==> src/rtl/seq_det_pkg.sv <==
`default_nettype none
// ============================================================================
//  Module   : seq_det_pkg
//  Brief    : Shared state encoding, completion-cause codes and defaults
//             for the serial sequence detector.
//  Revision : 1.0
// ============================================================================
package seq_det_pkg;

    typedef enum logic [1:0] {
        ST_IDLE  = 2'd0,
        ST_PRIME = 2'd1,
        ST_RUN   = 2'd2,
        ST_DONE  = 2'd3
    } state_t;

    localparam logic [1:0] CAUSE_NONE    = 2'b00;
    localparam logic [1:0] CAUSE_WINDOW  = 2'b01;
    localparam logic [1:0] CAUSE_MAXHITS = 2'b10;
    localparam logic [1:0] CAUSE_ABORT   = 2'b11;

    localparam int DEF_PAT_W = 5;

endpackage
`default_nettype wire

==> src/rtl/seq_shift_match.sv <==
`default_nettype none
// ============================================================================
//  Module   : seq_shift_match
//  Brief    : Serial shift history plus combinational compare of the updated
//             PAT_W-bit window against the target pattern (PAT_W >= 2).
//  Revision : 1.0
// ============================================================================
module seq_shift_match
    import seq_det_pkg::*;
#(
    parameter int PAT_W = DEF_PAT_W
) (
    input  logic             clk,
    input  logic             reset,
    input  logic             i_clear,
    input  logic             i_shift,
    input  logic             i_bit,
    input  logic [PAT_W-1:0] i_pattern,
    output logic             o_match
);

    // Only PAT_W-1 past bits need storing; the incoming bit completes the window.
    logic [PAT_W-2:0] r_hist;
    logic [PAT_W-1:0] w_window;

    assign w_window = {r_hist, i_bit};
    assign o_match  = (w_window == i_pattern);

    always_ff @(posedge clk or negedge reset) begin
        if (!reset) begin
            r_hist <= '0;
        end else if (i_clear) begin
            r_hist <= '0;
        end else if (i_shift) begin
            r_hist <= w_window[PAT_W-2:0];
        end
    end

endmodule
`default_nettype wire

==> src/rtl/seq_det_ctrl.sv <==
`default_nettype none
// ============================================================================
//  Module   : seq_det_ctrl
//  Brief    : Run-controlled serial pattern detector with window budget,
//             hit limit and abort.
//  Revision : 1.0
// ============================================================================
module seq_det_ctrl
    import seq_det_pkg::*;
#(
    parameter int PAT_W = DEF_PAT_W,
    parameter int WIN_W = 16,
    parameter int CNT_W = 8
) (
    input  logic             clk,
    input  logic             reset,
    input  logic             cfg_wr,
    input  logic [PAT_W-1:0] cfg_pattern,
    input  logic [WIN_W-1:0] cfg_window,
    input  logic [CNT_W-1:0] cfg_max_hits,
    input  logic             start,
    input  logic             abort,
    input  logic             in_valid,
    input  logic             in_seq,
    output logic             in_ready,
    output logic             busy,
    output logic             hit,
    output logic [CNT_W-1:0] hit_count,
    output logic             done,
    output logic [1:0]       done_cause
);

    localparam int FILL_W = (PAT_W > 2) ? $clog2(PAT_W) : 1;

    state_t           r_state;
    logic [PAT_W-1:0] r_cfg_pattern;
    logic [WIN_W-1:0] r_cfg_window;
    logic [CNT_W-1:0] r_cfg_max_hits;
    logic [WIN_W-1:0] r_win_cnt;
    logic [FILL_W-1:0] r_fill_cnt;
    logic [CNT_W-1:0] r_hit_count;
    logic             r_busy;
    logic             r_hit;
    logic             r_done;
    logic [1:0]       r_done_cause;

    logic             w_start;
    logic             w_take;
    logic             w_match;
    logic             w_hit;
    logic             w_max_last;
    logic             w_win_last;
    logic             w_fill_last;
    logic [WIN_W-1:0] w_win_next;
    logic [CNT_W-1:0] w_hit_inc;

    assign w_start     = start && ((r_state == ST_IDLE) || (r_state == ST_DONE));
    // A bit offered in the abort cycle is dropped, never shifted or counted.
    assign w_take      = r_busy && in_valid && !abort;
    assign w_hit       = w_take && (r_state == ST_RUN) && w_match;
    assign w_hit_inc   = (&r_hit_count) ? r_hit_count : r_hit_count + CNT_W'(1);
    assign w_max_last  = w_hit && (r_cfg_max_hits != '0) && (w_hit_inc == r_cfg_max_hits);
    assign w_win_next  = r_win_cnt + WIN_W'(1);
    assign w_win_last  = (r_cfg_window != '0) && (w_win_next == r_cfg_window);
    assign w_fill_last = (r_fill_cnt == FILL_W'(PAT_W - 2));

    seq_shift_match #(
        .PAT_W (PAT_W)
    ) u_shift_match (
        .clk       (clk),
        .reset     (reset),
        .i_clear   (w_start),
        .i_shift   (w_take),
        .i_bit     (in_seq),
        .i_pattern (r_cfg_pattern),
        .o_match   (w_match)
    );

    always_ff @(posedge clk or negedge reset) begin
        if (!reset) begin
            r_state        <= ST_IDLE;
            r_cfg_pattern  <= '0;
            r_cfg_window   <= '0;
            r_cfg_max_hits <= '0;
            r_win_cnt      <= '0;
            r_fill_cnt     <= '0;
            r_hit_count    <= '0;
            r_busy         <= 1'b0;
            r_hit          <= 1'b0;
            r_done         <= 1'b0;
            r_done_cause   <= CAUSE_NONE;
        end else begin
            r_hit <= 1'b0;
            case (r_state)
                ST_IDLE, ST_DONE: begin
                    if (cfg_wr) begin
                        r_cfg_pattern  <= cfg_pattern;
                        r_cfg_window   <= cfg_window;
                        r_cfg_max_hits <= cfg_max_hits;
                    end
                    if (start) begin
                        r_state      <= ST_PRIME;
                        r_busy       <= 1'b1;
                        r_done       <= 1'b0;
                        r_done_cause <= CAUSE_NONE;
                        r_hit_count  <= '0;
                        r_win_cnt    <= '0;
                        r_fill_cnt   <= '0;
                    end
                end
                ST_PRIME, ST_RUN: begin
                    if (abort) begin
                        r_state      <= ST_DONE;
                        r_busy       <= 1'b0;
                        r_done       <= 1'b1;
                        r_done_cause <= CAUSE_ABORT;
                    end else if (in_valid) begin
                        r_win_cnt <= w_win_next;
                        if (r_state == ST_PRIME) begin
                            r_fill_cnt <= r_fill_cnt + FILL_W'(1);
                        end
                        if (w_hit) begin
                            r_hit       <= 1'b1;
                            r_hit_count <= w_hit_inc;
                        end
                        // Hit limit outranks the window when both land on one bit.
                        if (w_max_last) begin
                            r_state      <= ST_DONE;
                            r_busy       <= 1'b0;
                            r_done       <= 1'b1;
                            r_done_cause <= CAUSE_MAXHITS;
                        end else if (w_win_last) begin
                            r_state      <= ST_DONE;
                            r_busy       <= 1'b0;
                            r_done       <= 1'b1;
                            r_done_cause <= CAUSE_WINDOW;
                        end else if ((r_state == ST_PRIME) && w_fill_last) begin
                            r_state <= ST_RUN;
                        end
                    end
                end
                default: r_state <= ST_IDLE;
            endcase
        end
    end

    assign in_ready   = r_busy;
    assign busy       = r_busy;
    assign hit        = r_hit;
    assign hit_count  = r_hit_count;
    assign done       = r_done;
    assign done_cause = r_done_cause;

endmodule
`default_nettype wire

==> config.mk <==
export PLATFORM = ihp-sg13g2
export DESIGN_NAME = seq_det_ctrl
export DESIGN_NICKNAME = d
export VERILOG_FILES = /design/src/rtl/seq_det_pkg.sv /design/src/rtl/seq_shift_match.sv /design/src/rtl/seq_det_ctrl.sv
export SDC_FILE = /design/constraint.sdc
export NUM_CORES = 1
export LEC_CHECK = 0
export BUFFER_PORTS_ARGS = -buffer_cell sg13g2_buf_2
export CORE_MARGIN = 20
export CORE_UTILIZATION = 43
export DETAILED_ROUTE_END_ITERATION = 10
export GPL_TIMING_DRIVEN = 0
export PLACE_DENSITY = 0.65
export SLEW_MARGIN = 25
export SYNTH_ARGS = -nofsm -noshare
export SYNTH_HDL_FRONTEND = slang
export SYNTH_HIERARCHICAL = 1
export SYNTH_SLANG_ARGS = --single-unit
==> constraint.sdc <==
create_clock -name clk -period 1.5 [get_ports clk]
set_input_delay 0.15 -clock clk [delete_from_list [all_inputs] [get_ports clk]]
set_output_delay 0.15 -clock clk [all_outputs]
set_load 0.05 [all_outputs]
==> results.ini, run 1 <==
[power_and_ir_drop]
p_int_mw = 5.08
combPwrFrac_pct = 29.0
ir_worst_vdd_v = 0.00796
switchingPower_mw = 1.79
pwr-share-clk_pct = 19.9
swShare_pct = 26.1
pwr-share-seq_pct = 51.1
p_per_area_nw_per_um2 = 746
p_leak_nw = 539

[global_route]
grt_start_max_net_pins = 17
grt_pass1_vias = 3575
antenna_found_initial = 0
track_usage_pct = 6.87
grt-ovfl-total = 0
grt_pass1_wl_microns = 22800

[timing]
tightest_slew_ps = 261
setup_viol = 6
fmax_mhz = 642
drv_slew = 0
min_period_ps = 1560
drv_fanout = 1
worst_clock_skew_ps = 3.44
hold_viol = 0
relSlewSlack_pct = 89.6
finalCritPeriodShare_pct = 104
rsz0062_at_grt = yes
timing.final.ws_setup_ps = -58.0

[cells_and_area]
diodes = 0
area_growth_syn_to_layout_pct = 23.8
nets = 619
drive_above_1_share_pct = 22.6
fin_area_sq_um = 9210

[logic_synthesis]
ys_top_cells_by_count = dfrbpq_1, mux2_1, o21ai_1, nand2_1
syn_nets = 476
synth_area_sq_um = 7440
ys_seq_elements = 67
synthCells = 440
synth_ff_type = dfrbpq_1
seq_area_frac_synth_pct = 44.1
yosysMostFrequentCell = dfrbpq_1
synth_largest_area_cell = dfrbpq_1
yosys.area.top_type_share_pct = 44.1
avgSynthCellArea_sq_um = 16.9
synth.distinct_cells = 39
yosys_warnings = 4
synth.area.top_cells = dfrbpq_1, mux2_1, o21ai_1, buf_8, a21oi_1

[clock_network]
cts_made_buffers = 17
insertion_delay_ps = 330
cts_sinks = 67
htreeDepth = 4
clk_pin_slew_worst_paths_ps = 30
cts_tree = done
root_buffer = buf_4
cts.path.max_buffers = 2

[place]
place_area_sq_um = 8080
place_ws_ps = -373
placement.io_buffers = 48
gp_congestion = 0.496
dpl.hpwl_microns = 10700

[die]
io_pins = 50
initial_core_util_pct = 44.2
die_area_sq_um = 29400
rows = 34
taps = 0
die_h_microns = 172
die_w_microns = 172
core-area_sq_um = 16800

[critical_path]
r2r_cells = 10
path_max_fanout = 4
cp-start-kind = flip-flop
worst-setup-path-type = flip-flop to flip-flop
worst-endpoint-arrival_ps = 1780
critPathCaptureType = flip-flop
cp.required_ps = 1720

[outcome]
violations = fanout limit, setup timing
status = finished with violations

[hold_path]
whs_path_depth = 2
min_path_type = primary input to flip-flop

[detailed_routing]
wl_metal2_microns = 7470
detail-route-antenna-nets = 0
dr_wl_metal3_microns = 6750
via_per_inst = 6.01
drcViolationCount = 0
vias = 3568
wl_per_cell_microns = 24.7
dr_wl_metal4_microns = 416
postRouteWirelength_microns = 14700
firstDrtPassIters = 5
first_iter_violations = 130

[flow_run]
maxCapViolCount = 0

-- state kept, by name (all words and copies together), names as in the netlist --
signal / count
hit_count: 8
done_cause: 2
u_shift_match/r_hist: 4
r_fill_cnt: 3
r_cfg_max_hits: 8
busy: 1
hit: 1
r_win_cnt: 16
r_cfg_pattern: 5
r_cfg_window: 16
r_state: 2
done: 1
-- power by group through the flow --
stage	registers [mW]	clock network, mW	logic (mW)
3_3_place_gp	3.52	0	1.77
5_1_grt	3.57	1.47	2.17
4_1_cts	3.52	1.40	1.93
3_5_place_dp	3.54	0	1.87
2_1_floorplan	3.51	0	1.39
6_report	3.51	1.37	1.99
-- layout make-up --
class                      instances  area (sq um)
sequential                        67          3300
buffer                            28           405
multi-input combinational        318          3550
fill                             940          7630
clock buffer                      17           392
inverter                          19           111
timing repair buffer             132          1380
clock inverter                    13          70.8
-- final timing paths --
check	start	end	slack, ps
worst min-delay path	cfg_window[1]	r_cfg_window[1]$_DFFE_PN0P_	10
worst min register to register	done_cause[1]$_DFFE_PN0P_	done_cause[1]$_DFFE_PN0P_	290
min in group asynchronous	reset	r_win_cnt[13]$_DFFE_PN0P_	340
worst max register to register	r_win_cnt[6]$_DFFE_PN0P_	busy$_DFFE_PN0P_	-60
worst max-delay path	r_win_cnt[6]$_DFFE_PN0P_	busy$_DFFE_PN0P_	-60
max in group asynchronous	reset	r_cfg_max_hits[1]$_DFFE_PN0P_	610
-- timing repair --
action | in CTS | in global routing
gates resized for setup | 28 | 13
endpoints found under the hold margin | 19 | 7
hold buffers | 19 | 7
setup endpoints to repair | 30 | 28
setup buffers | 22 | 13
pin swaps | 21 | 12
-- layer usage --
layer   global-route usage [%]  vias to the layer above  part of all wire (%)
Metal3                    11.0                       76                    46
Metal1                       -                     1877                     -
Metal5                       0                        -                  0.27
Metal4                   0.157                        4                   2.8
Metal2                    17.0                     1611                    51
-- kinds of logic after synthesis --
| kind of cell | share of synthesized area, % |
|---|---|
| flops | 44.1 |
| xor+xnor | 4.49 |
| buf+inv | 8.70 |
| compound gates | 10.6 |
| simple gates | 22.1 |
| mux | 10.0 |
-- cells in the final DEF, fill, tap and decap left out, types with 2 or more instances in the layout --
cell type,n
dlygate4sd3_1,26
and4_1,3
dfrbpq_1,55
o21ai_1,36
and4_2,2
nand2b_1,16
xor2_1,8
nand2_1,29
nor4_1,5
nor4_2,4
nor2b_1,13
a21oi_1,25
nor3_2,4
nand3_1,23
nor2b_2,2
a22oi_1,9
and3_1,4
buf_1,49
nor3_1,13
nor2_2,2
buf_2,62
mux2_1,39
nor2_1,25
nand2_2,3
a221oi_1,6
dfrbpq_2,12
xnor2_1,15
or2_1,4
buf_8,28
inv_1,30
nand4_1,6
or3_1,2
and2_1,9
a21o_1,4
buf_4,12
nand3b_1,4
-- worst max-delay path, stage by stage, from the launching register on --
cell,delay [ps]
dfrbpq_2,200
buf_8,80
nand4_1,170
buf_1,120
nor3_2,110
mux2_1,190
a21o_1,120
nor4_2,120
buf_2,130
nand2_2,90
a21o_1,120
-- through the flow --
| stage | cells | power [mW] | hold WS, ps | util, % | TNS [ps] |
|---|---|---|---|---|---|
| after floorplan | 440 | 4.89 | 231 | - | 0 |
| after global placement | 488 | 5.29 | 286 | 46.9 | -1070 |
| after detailed placement | 514 | 5.41 | 288 | 48.0 | -6910 |
| after CTS | 577 | 6.86 | 0.244 | 53.3 | -34.9 |
| after global routing | 594 | 7.21 | 2.34 | 54.7 | -777 |
| final | 594 | 6.87 | 14.0 | 54.7 | -220 |
(Power assumes the default switching activity.)
==> inputs of run 2 (changes only) <==
--- a/config.mk
+++ b/config.mk
@@ -10,6 +10,7 @@
 export CORE_UTILIZATION = 43
 export DETAILED_ROUTE_END_ITERATION = 10
 export GPL_TIMING_DRIVEN = 0
+export HOLD_SLACK_MARGIN = 0.06
 export PLACE_DENSITY = 0.65
 export SLEW_MARGIN = 25
 export SYNTH_ARGS = -nofsm -noshare
==> run 2 against run 1 <==
Net effect:
- the flow still finishes with violations (fanout limit, setup timing)
- critical endpoint unchanged
- final area is 0.98% higher
- largest power group unchanged
- final cell count is 0.84% higher
- register-to-register slack hardly changed
- routed wire length is 1.1% higher
==> results.ini, run 2 (synthesis gave the netlist of run 1 again) <==
[place]
placement.io_buffers = 48  ; unchanged
gp_congestion = 0.496  ; unchanged
dpl.hpwl_microns = 10700  ; unchanged
place_area_sq_um = 8080  ; unchanged
dp.cells = 514  ; unchanged

[clock_network]
clk_pin_slew_worst_paths_ps = 30  ; about the same
insertion_delay_ps = 330  ; about the same
cts_made_buffers = 17  ; unchanged
htreeDepth = 4  ; unchanged
cts_sinks = 67  ; unchanged
cts.path.max_buffers = 2  ; unchanged
cts_tree = done  ; unchanged
root_buffer = buf_4  ; unchanged

[timing]
drv_slew = 0  ; unchanged
setup_viol = 6  ; unchanged
hold_viol = 0  ; unchanged
worst_clock_skew_ps = 3.61  ; was 3.44 ps
drv_fanout = 1  ; unchanged
min_period_ps = 1550  ; was 1560 ps
fmax_mhz = 644  ; was 642 MHz
finalCritPeriodShare_pct = 104  ; about the same
rsz0062_at_grt = yes  ; unchanged
timing.final.ws_setup_ps = -53.2  ; was -58.0 ps
tightest_slew_ps = 256  ; was 261 ps
relSlewSlack_pct = 89.8  ; was 89.6%

[critical_path]
cp-start-kind = flip-flop  ; unchanged
cp_slowest_cell = dfrbpq_2  ; unchanged
cp_cell_sequence = buf_8, nand4_1, buf_1, nor3_2, mux2_1, a21o_1, nor4_2, buf_2, nand2_2, a21o_1  ; unchanged
path_max_fanout = 4  ; unchanged
critPathCaptureType = flip-flop  ; unchanged
cpPeakStageDelay_ps = 200  ; about the same
cpMostUsedCell = a21o_1  ; unchanged
worst-endpoint-arrival_ps = 1770  ; was 1780 ps
worst-setup-path-type = flip-flop to flip-flop  ; unchanged
cp.required_ps = 1720  ; about the same

[die]
die_h_microns = 172  ; unchanged
die_w_microns = 172  ; unchanged
rows = 34  ; unchanged
io_pins = 50  ; unchanged
core-area_sq_um = 16800  ; unchanged
taps = 0  ; unchanged
initial_core_util_pct = 44.2  ; unchanged
die_area_sq_um = 29400  ; unchanged

[cells_and_area]
fillers = 932  ; was 940
diodes = 0  ; unchanged
final_cell_mix = buf_2, dfrbpq_1, buf_1  ; unchanged
drive_above_1_share_pct = 22.4  ; was 22.6%
nets = 624  ; was 619
final_util_pct = 55.2  ; was 54.7%
final_common_cell = buf_2  ; unchanged
final_cells = 599  ; was 594
area_growth_syn_to_layout_pct = 25.0  ; was 23.8%
reg_top3 = r_cfg_window: 16 flops, r_win_cnt: 16 flops  ; unchanged
fin_area_sq_um = 9300  ; was 9210 sq um

[global_route]
grt-ovfl-total = 0  ; unchanged
track_usage_pct = 6.97  ; was 6.87%
grt_pass1_vias = 3637  ; was 3,575
grt_start_max_net_pins = 17  ; unchanged
grt_pass1_wl_microns = 23200  ; was 22,800 microns
antenna_found_initial = 0  ; unchanged

[detailed_routing]
vias = 3577  ; was 3,568
detail-route-antenna-nets = 0  ; unchanged
firstDrtPassIters = 5  ; unchanged
drcViolationCount = 0  ; unchanged
postRouteWirelength_microns = 14800  ; was 14,700 microns
via_per_inst = 5.97  ; was 6.01
first_iter_violations = 160  ; was 130
wl_per_cell_microns = 24.8  ; was 24.7 microns

[outcome]
violations = fanout limit, setup timing  ; unchanged
status = finished with violations  ; unchanged

[flow_run]
maxCapViolCount = 0  ; unchanged

[hold_path]
min_path_type = primary input to flip-flop  ; unchanged

[power_and_ir_drop]
p_per_area_nw_per_um2 = 740  ; was 746 nW/um^2
totalPowerFinal_mw = 6.88  ; was 6.87 mW
p_leak_nw = 535  ; was 539 nW
ir_worst_vdd_v = 0.00796  ; about the same

-- run 2: cell types whose count changed in the layout (fill, tap and decap cells not counted) --
| cell | delta |
|---|---|
| dlygate4sd3_1 | +6 |
| buf_1 | -1 |
-- run 2: report_power, final --
group	total [mW]	switching, mW	internal, mW
clock network	1.37	0.540	0.829
registers	3.51	0.326	3.19
logic	2.00	0.928	1.07
-- run 2: stage by stage --
stage	setup TNS, ps	worst slack (ps)	hold slack (ps)
final	-195	-53.2	73.2
after global placement	-1070	-187	286
after CTS	-34.4	-21.8	61.5
after global routing	-775	-152	60.1
after detailed placement	-6910	-373	288
after floorplan	0	17.1	231
-- run 2: critical path: cells and delay by family (launching register included) --
family,cells,cell delay (ps)
AO/OA/AOI/OAI,2,240
buffers and inverters,3,330
flip-flops,1,200
multiplexers,1,190
AND/OR/NAND/NOR,4,490
-- run 2: layer usage --
metal | global-route usage, % | vias to the layer above | wire, microns
Metal1 | - | 1888 | -
Metal2 | 17.5 | 1606 | 7590
Metal3 | 11.0 | 81 | 6770
Metal4 | 0.157 | 2 | 464
Metal5 | 0 | - | 9
-- run 2: path summary, 6_finish.rpt --
kind	start	to	slack (ps)	depth (start not counted)
max	r_win_cnt[6]$_DFFE_PN0P_	busy$_DFFE_PN0P_	-50	10
min	abort	r_state[0]$_DFFE_PN0P_	70	3
max reg2reg	r_win_cnt[6]$_DFFE_PN0P_	busy$_DFFE_PN0P_	-50	10
min reg2reg	done_cause[1]$_DFFE_PN0P_	done_cause[1]$_DFFE_PN0P_	300	2
max in group asynchronous	reset	r_cfg_max_hits[1]$_DFFE_PN0P_	610	5
min in group asynchronous	reset	r_win_cnt[13]$_DFFE_PN0P_	330	3
-- run 2: repair_timing --
action / CTS / global route
pin swaps: 21 / 12
setup buffers: 22 / 12
endpoints found under the setup margin: 30 / 28
gates resized for setup: 28 / 13
hold buffers: 32 / 0
hold endpoints to repair: 34 / 0
-- run 2: final cells by class --
cell class	instances	area, sq um	area share, %
plain buffers	28	405	4.35
clock buffers	17	392	4.21
clock inverters	13	70.8	0.761
inverters	19	111	1.19
multi-input cells	318	3550	38.2
flip-flops and latches	67	3300	35.5
repair buffers	137	1470	15.8
==> inputs of run 3 (changes only) <==
--- a/config.mk
+++ b/config.mk
@@ -5,13 +5,14 @@
 export SDC_FILE = /design/constraint.sdc
 export NUM_CORES = 1
 export LEC_CHECK = 0
+export ABC_AREA = 1
 export BUFFER_PORTS_ARGS = -buffer_cell sg13g2_buf_2
 export CORE_MARGIN = 20
 export CORE_UTILIZATION = 43
 export DETAILED_ROUTE_END_ITERATION = 10
 export GPL_TIMING_DRIVEN = 0
 export HOLD_SLACK_MARGIN = 0.06
-export PLACE_DENSITY = 0.65
+export PLACE_DENSITY = 0.66
 export SLEW_MARGIN = 25
 export SYNTH_ARGS = -nofsm -noshare
 export SYNTH_HDL_FRONTEND = slang
==> run 3 against run 2 <==
Net effect:
- the run still ends with fanout limit, setup timing unresolved
- area after synthesis decreased by 15%
- routed wire length decreased by 13%
- final area decreased by 12%
- total power decreased by 7.2%
- worst setup slack got worse by 410 ps
- final cell count decreased by 6.7%
- largest power group unchanged
- highest routed layer is now Metal4
==> results.ini, run 3 <==
[logic_synthesis]
yosys_warnings = 4  ; unchanged
ys_top_cells_by_count = nand2_1, dfrbpq_1, inv_1, nor2_1, o21ai_1  ; was dfrbpq_1, mux2_1, o21ai_1, nand2_1
synth_area_sq_um = 6310  ; was 7440 sq um
yosys.area.top_type_share_pct = 52.0  ; was 44.1%
seq_area_frac_synth_pct = 52.0  ; was 44.1%
syn_nets = 439  ; was 476
ys_seq_elements = 67  ; unchanged
yosysMostFrequentCell = nand2_1  ; was dfrbpq_1
avgSynthCellArea_sq_um = 15.7  ; was 16.9 sq um
synth_ff_type = dfrbpq_1  ; unchanged
synth.area.top_cells = dfrbpq_1, nand2_1, xnor2_1, mux2_1, o21ai_1  ; was dfrbpq_1, mux2_1, o21ai_1, buf_8, a21oi_1
synth_largest_area_cell = dfrbpq_1  ; unchanged
synthCells = 403  ; was 440
synth.distinct_cells = 21  ; was 39

[die]
die_area_sq_um = 26000  ; was 29,400 sq um
initial_core_util_pct = 44.5  ; was 44.2%
io_pins = 50  ; unchanged
core-area_sq_um = 14200  ; was 16,800 sq um
die_h_microns = 161  ; was 172 microns
taps = 0  ; unchanged
die_w_microns = 161  ; was 172 microns
rows = 31  ; was 34

[critical_path]
cp-startpoint = r_win_cnt[3]$_DFFE_PN0P_  ; was r_win_cnt[6]$_DFFE_PN0P_
rrSetupSlack_ps = -470  ; was -50 ps
critPathCaptureType = flip-flop  ; unchanged
cp-endpoint = done_cause[0]$_DFFE_PN0P_  ; was busy$_DFFE_PN0P_
worst-endpoint-arrival_ps = 2170  ; was 1770 ps
reg2reg_to = done_cause[0]$_DFFE_PN0P_  ; was busy$_DFFE_PN0P_
timing.rr.start = r_win_cnt[3]$_DFFE_PN0P_  ; was r_win_cnt[6]$_DFFE_PN0P_
r2r_cells = 16  ; was 10
path_max_fanout = 6  ; was 4
cp.required_ps = 1710  ; was 1720 ps
cp-start-kind = flip-flop  ; unchanged
worst-setup-path-type = flip-flop to flip-flop  ; unchanged

[timing]
setup_viol = 8  ; was 6
worst_clock_skew_ps = 7.34  ; was 3.61 ps
tightest_slew_ps = 255  ; was 256 ps
drv_fanout = 1  ; unchanged
min_period_ps = 1970  ; was 1550 ps
fin_hold_ws_ps = 121  ; was 73.2 ps
fmax_mhz = 509  ; was 644 MHz
timing.final.ws_setup_ps = -466  ; was -53.2 ps
finalCritPeriodShare_pct = 131  ; was 104%
relSlewSlack_pct = 89.8  ; about the same
finalSetupTns_ps = -2730  ; was -195 ps
rsz0062_at_grt = yes  ; unchanged
drv_slew = 0  ; unchanged
hold_viol = 0  ; unchanged

[power_and_ir_drop]
p_leak_nw = 431  ; was 535 nW
ir_worst_vdd_v = 0.00748  ; was 0.00796 V
p_per_area_nw_per_um2 = 780  ; was 740 nW/um^2

[place]
placement.io_buffers = 49  ; was 48
gp_congestion = 0.519  ; was 0.496
dp.cells = 469  ; was 514
dpl.hpwl_microns = 9540  ; was 10,700 microns
place_ws_ps = -691  ; was -373 ps

[global_route]
grt_start_max_net_pins = 17  ; unchanged
grt_pass1_wl_microns = 20400  ; was 23,200 microns
grt-ovfl-total = 0  ; unchanged
grt_pass1_vias = 3252  ; was 3,637
track_usage_pct = 6.97  ; about the same
antenna_found_initial = 0  ; unchanged

[cells_and_area]
drive_above_1_share_pct = 20.4  ; was 22.4%
regArea_sq_um = 3290  ; was 3300 sq um
final_common_cell = nand2_1  ; was buf_2
nets = 582  ; was 624
multi_input_area_sq_um = 2800  ; was 3550 sq um
fillers = 756  ; was 932
area_growth_syn_to_layout_pct = 29.6  ; was 25.0%
final_cells = 559  ; was 599
final_cell_mix = nand2_1, dfrbpq_1, inv_1  ; was buf_2, dfrbpq_1, buf_1
diodes = 0  ; unchanged
reg_top3 = r_cfg_window: 16 flops, r_win_cnt: 16 flops  ; unchanged

[clock_network]
root_buffer = buf_4  ; unchanged
cts_tree = done  ; unchanged
cts_sinks = 67  ; unchanged
cts.path.max_buffers = 2  ; unchanged
clk_pin_slew_worst_paths_ps = 30  ; about the same
cts_made_buffers = 17  ; unchanged
insertion_delay_ps = 330  ; about the same
htreeDepth = 4  ; unchanged

[detailed_routing]
wl_metal2_microns = 7170  ; was 7590 microns
detail-route-antenna-nets = 0  ; unchanged
dr_wl_metal4_microns = 465  ; was 464 microns
postRouteWirelength_microns = 13000  ; was 14,800 microns
wl_per_cell_microns = 23.2  ; was 24.8 microns
firstDrtPassIters = 4  ; was 5
first_iter_violations = 151  ; was 160
vias = 3160  ; was 3,577
via_per_inst = 5.65  ; was 5.97
dr_wl_metal3_microns = 5340  ; was 6770 microns
drcViolationCount = 0  ; unchanged

[outcome]
violations = fanout limit, setup timing  ; unchanged
status = finished with violations  ; unchanged

[hold_path]
min_path_type = primary input to flip-flop  ; unchanged

[flow_run]
maxCapViolCount = 0  ; unchanged

run 3: report_power, final:
part / total, mW / internal [mW] / switching [mW]
registers: 3.43 / 3.16 / 0.272
clock network: 1.38 / 0.844 / 0.539
logic: 1.57 / 0.693 / 0.877
total: 6.38 / 4.70 / 1.69
run 3: metrics by stage:
stage	total power [mW]	utilization [%]	area, sq um
2_1_floorplan	4.43	-	6330
3_3_place_gp	4.82	47.8	6770
3_5_place_dp	4.91	48.7	6900
4_1_cts	6.38	56.8	8050
5_1_grt	6.72	57.7	8180
6_report	6.38	57.7	8180
run 3: logic make-up (layout without fill, tap and decap cells):
group | after synthesis | count (layout) | share of synthesized area (%)
flip-flops | 67 | 67 | 52.0
multiplexers | 17 | 17 | 4.89
XOR/XNOR | 28 | 28 | 6.44
AO/OA/AOI/OAI | 57 | 57 | 8.25
AND/OR/NAND/NOR | 179 | 179 | 23.4
buffers and inverters | 55 | 211 | 5.03
run 3: how the worst min path moves through the flow:
stage / end / cells past startpoint / from / slack [ps]
after floorplan: busy$_DFFE_PN0P_ / 0 / reset / 250
after global placement: done_cause[0]$_DFFE_PN0P_ / 2 / done_cause[0]$_DFFE_PN0P_ / 280
after detailed placement: done_cause[1]$_DFFE_PN0P_ / 2 / done_cause[1]$_DFFE_PN0P_ / 280
after CTS: done_cause[1]$_DFFE_PN0P_ / 5 / abort / 100
after global routing: r_win_cnt[1]$_DFFE_PN0P_ / 2 / reset / 130
final: done_cause[1]$_DFFE_PN0P_ / 5 / abort / 120
run 3: critical path, stage by stage (launching register included):
cell and delay, ps:
dfrbpq_1 210, inv_2 50, nor3_2 150, nand3_1 150, nor3_2 110, nand3_1 130, nor3_2 130, nand3_1 190
nand2_2 90, nand2_2 50, nand2_1 40, nand2_2 40, nor2b_1 60, nand3_1 160, nand2_1 70, nand2_2 100
o21ai_1 110
run 3: repair_timing:
| item | CTS | global route |
|---|---|---|
| hold endpoints to repair | 31 | 0 |
| pin swaps | 16 | 23 |
| resized for setup | 5 | 21 |
| endpoints found under the setup margin | 32 | 27 |
| hold buffers | 31 | 0 |
| setup buffers | 26 | 12 |
run 3: final cells by class:
cell class	count	area share, %
buffer	7	0.621
clock buffer	19	4.97
sequential	67	40.3
inverter	48	3.33
timing repair buffer	124	15.7
multi-input combinational	281	34.2
clock inverter	13	0.865
run 3: per-layer routing:
layer	track usage [%]	part of all wire (%)	vias to the layer above
Metal5	0	0	-
Metal4	0	3.6	0
Metal3	10.3	41	68
Metal2	18.6	55	1429
Metal1	-	-	1663
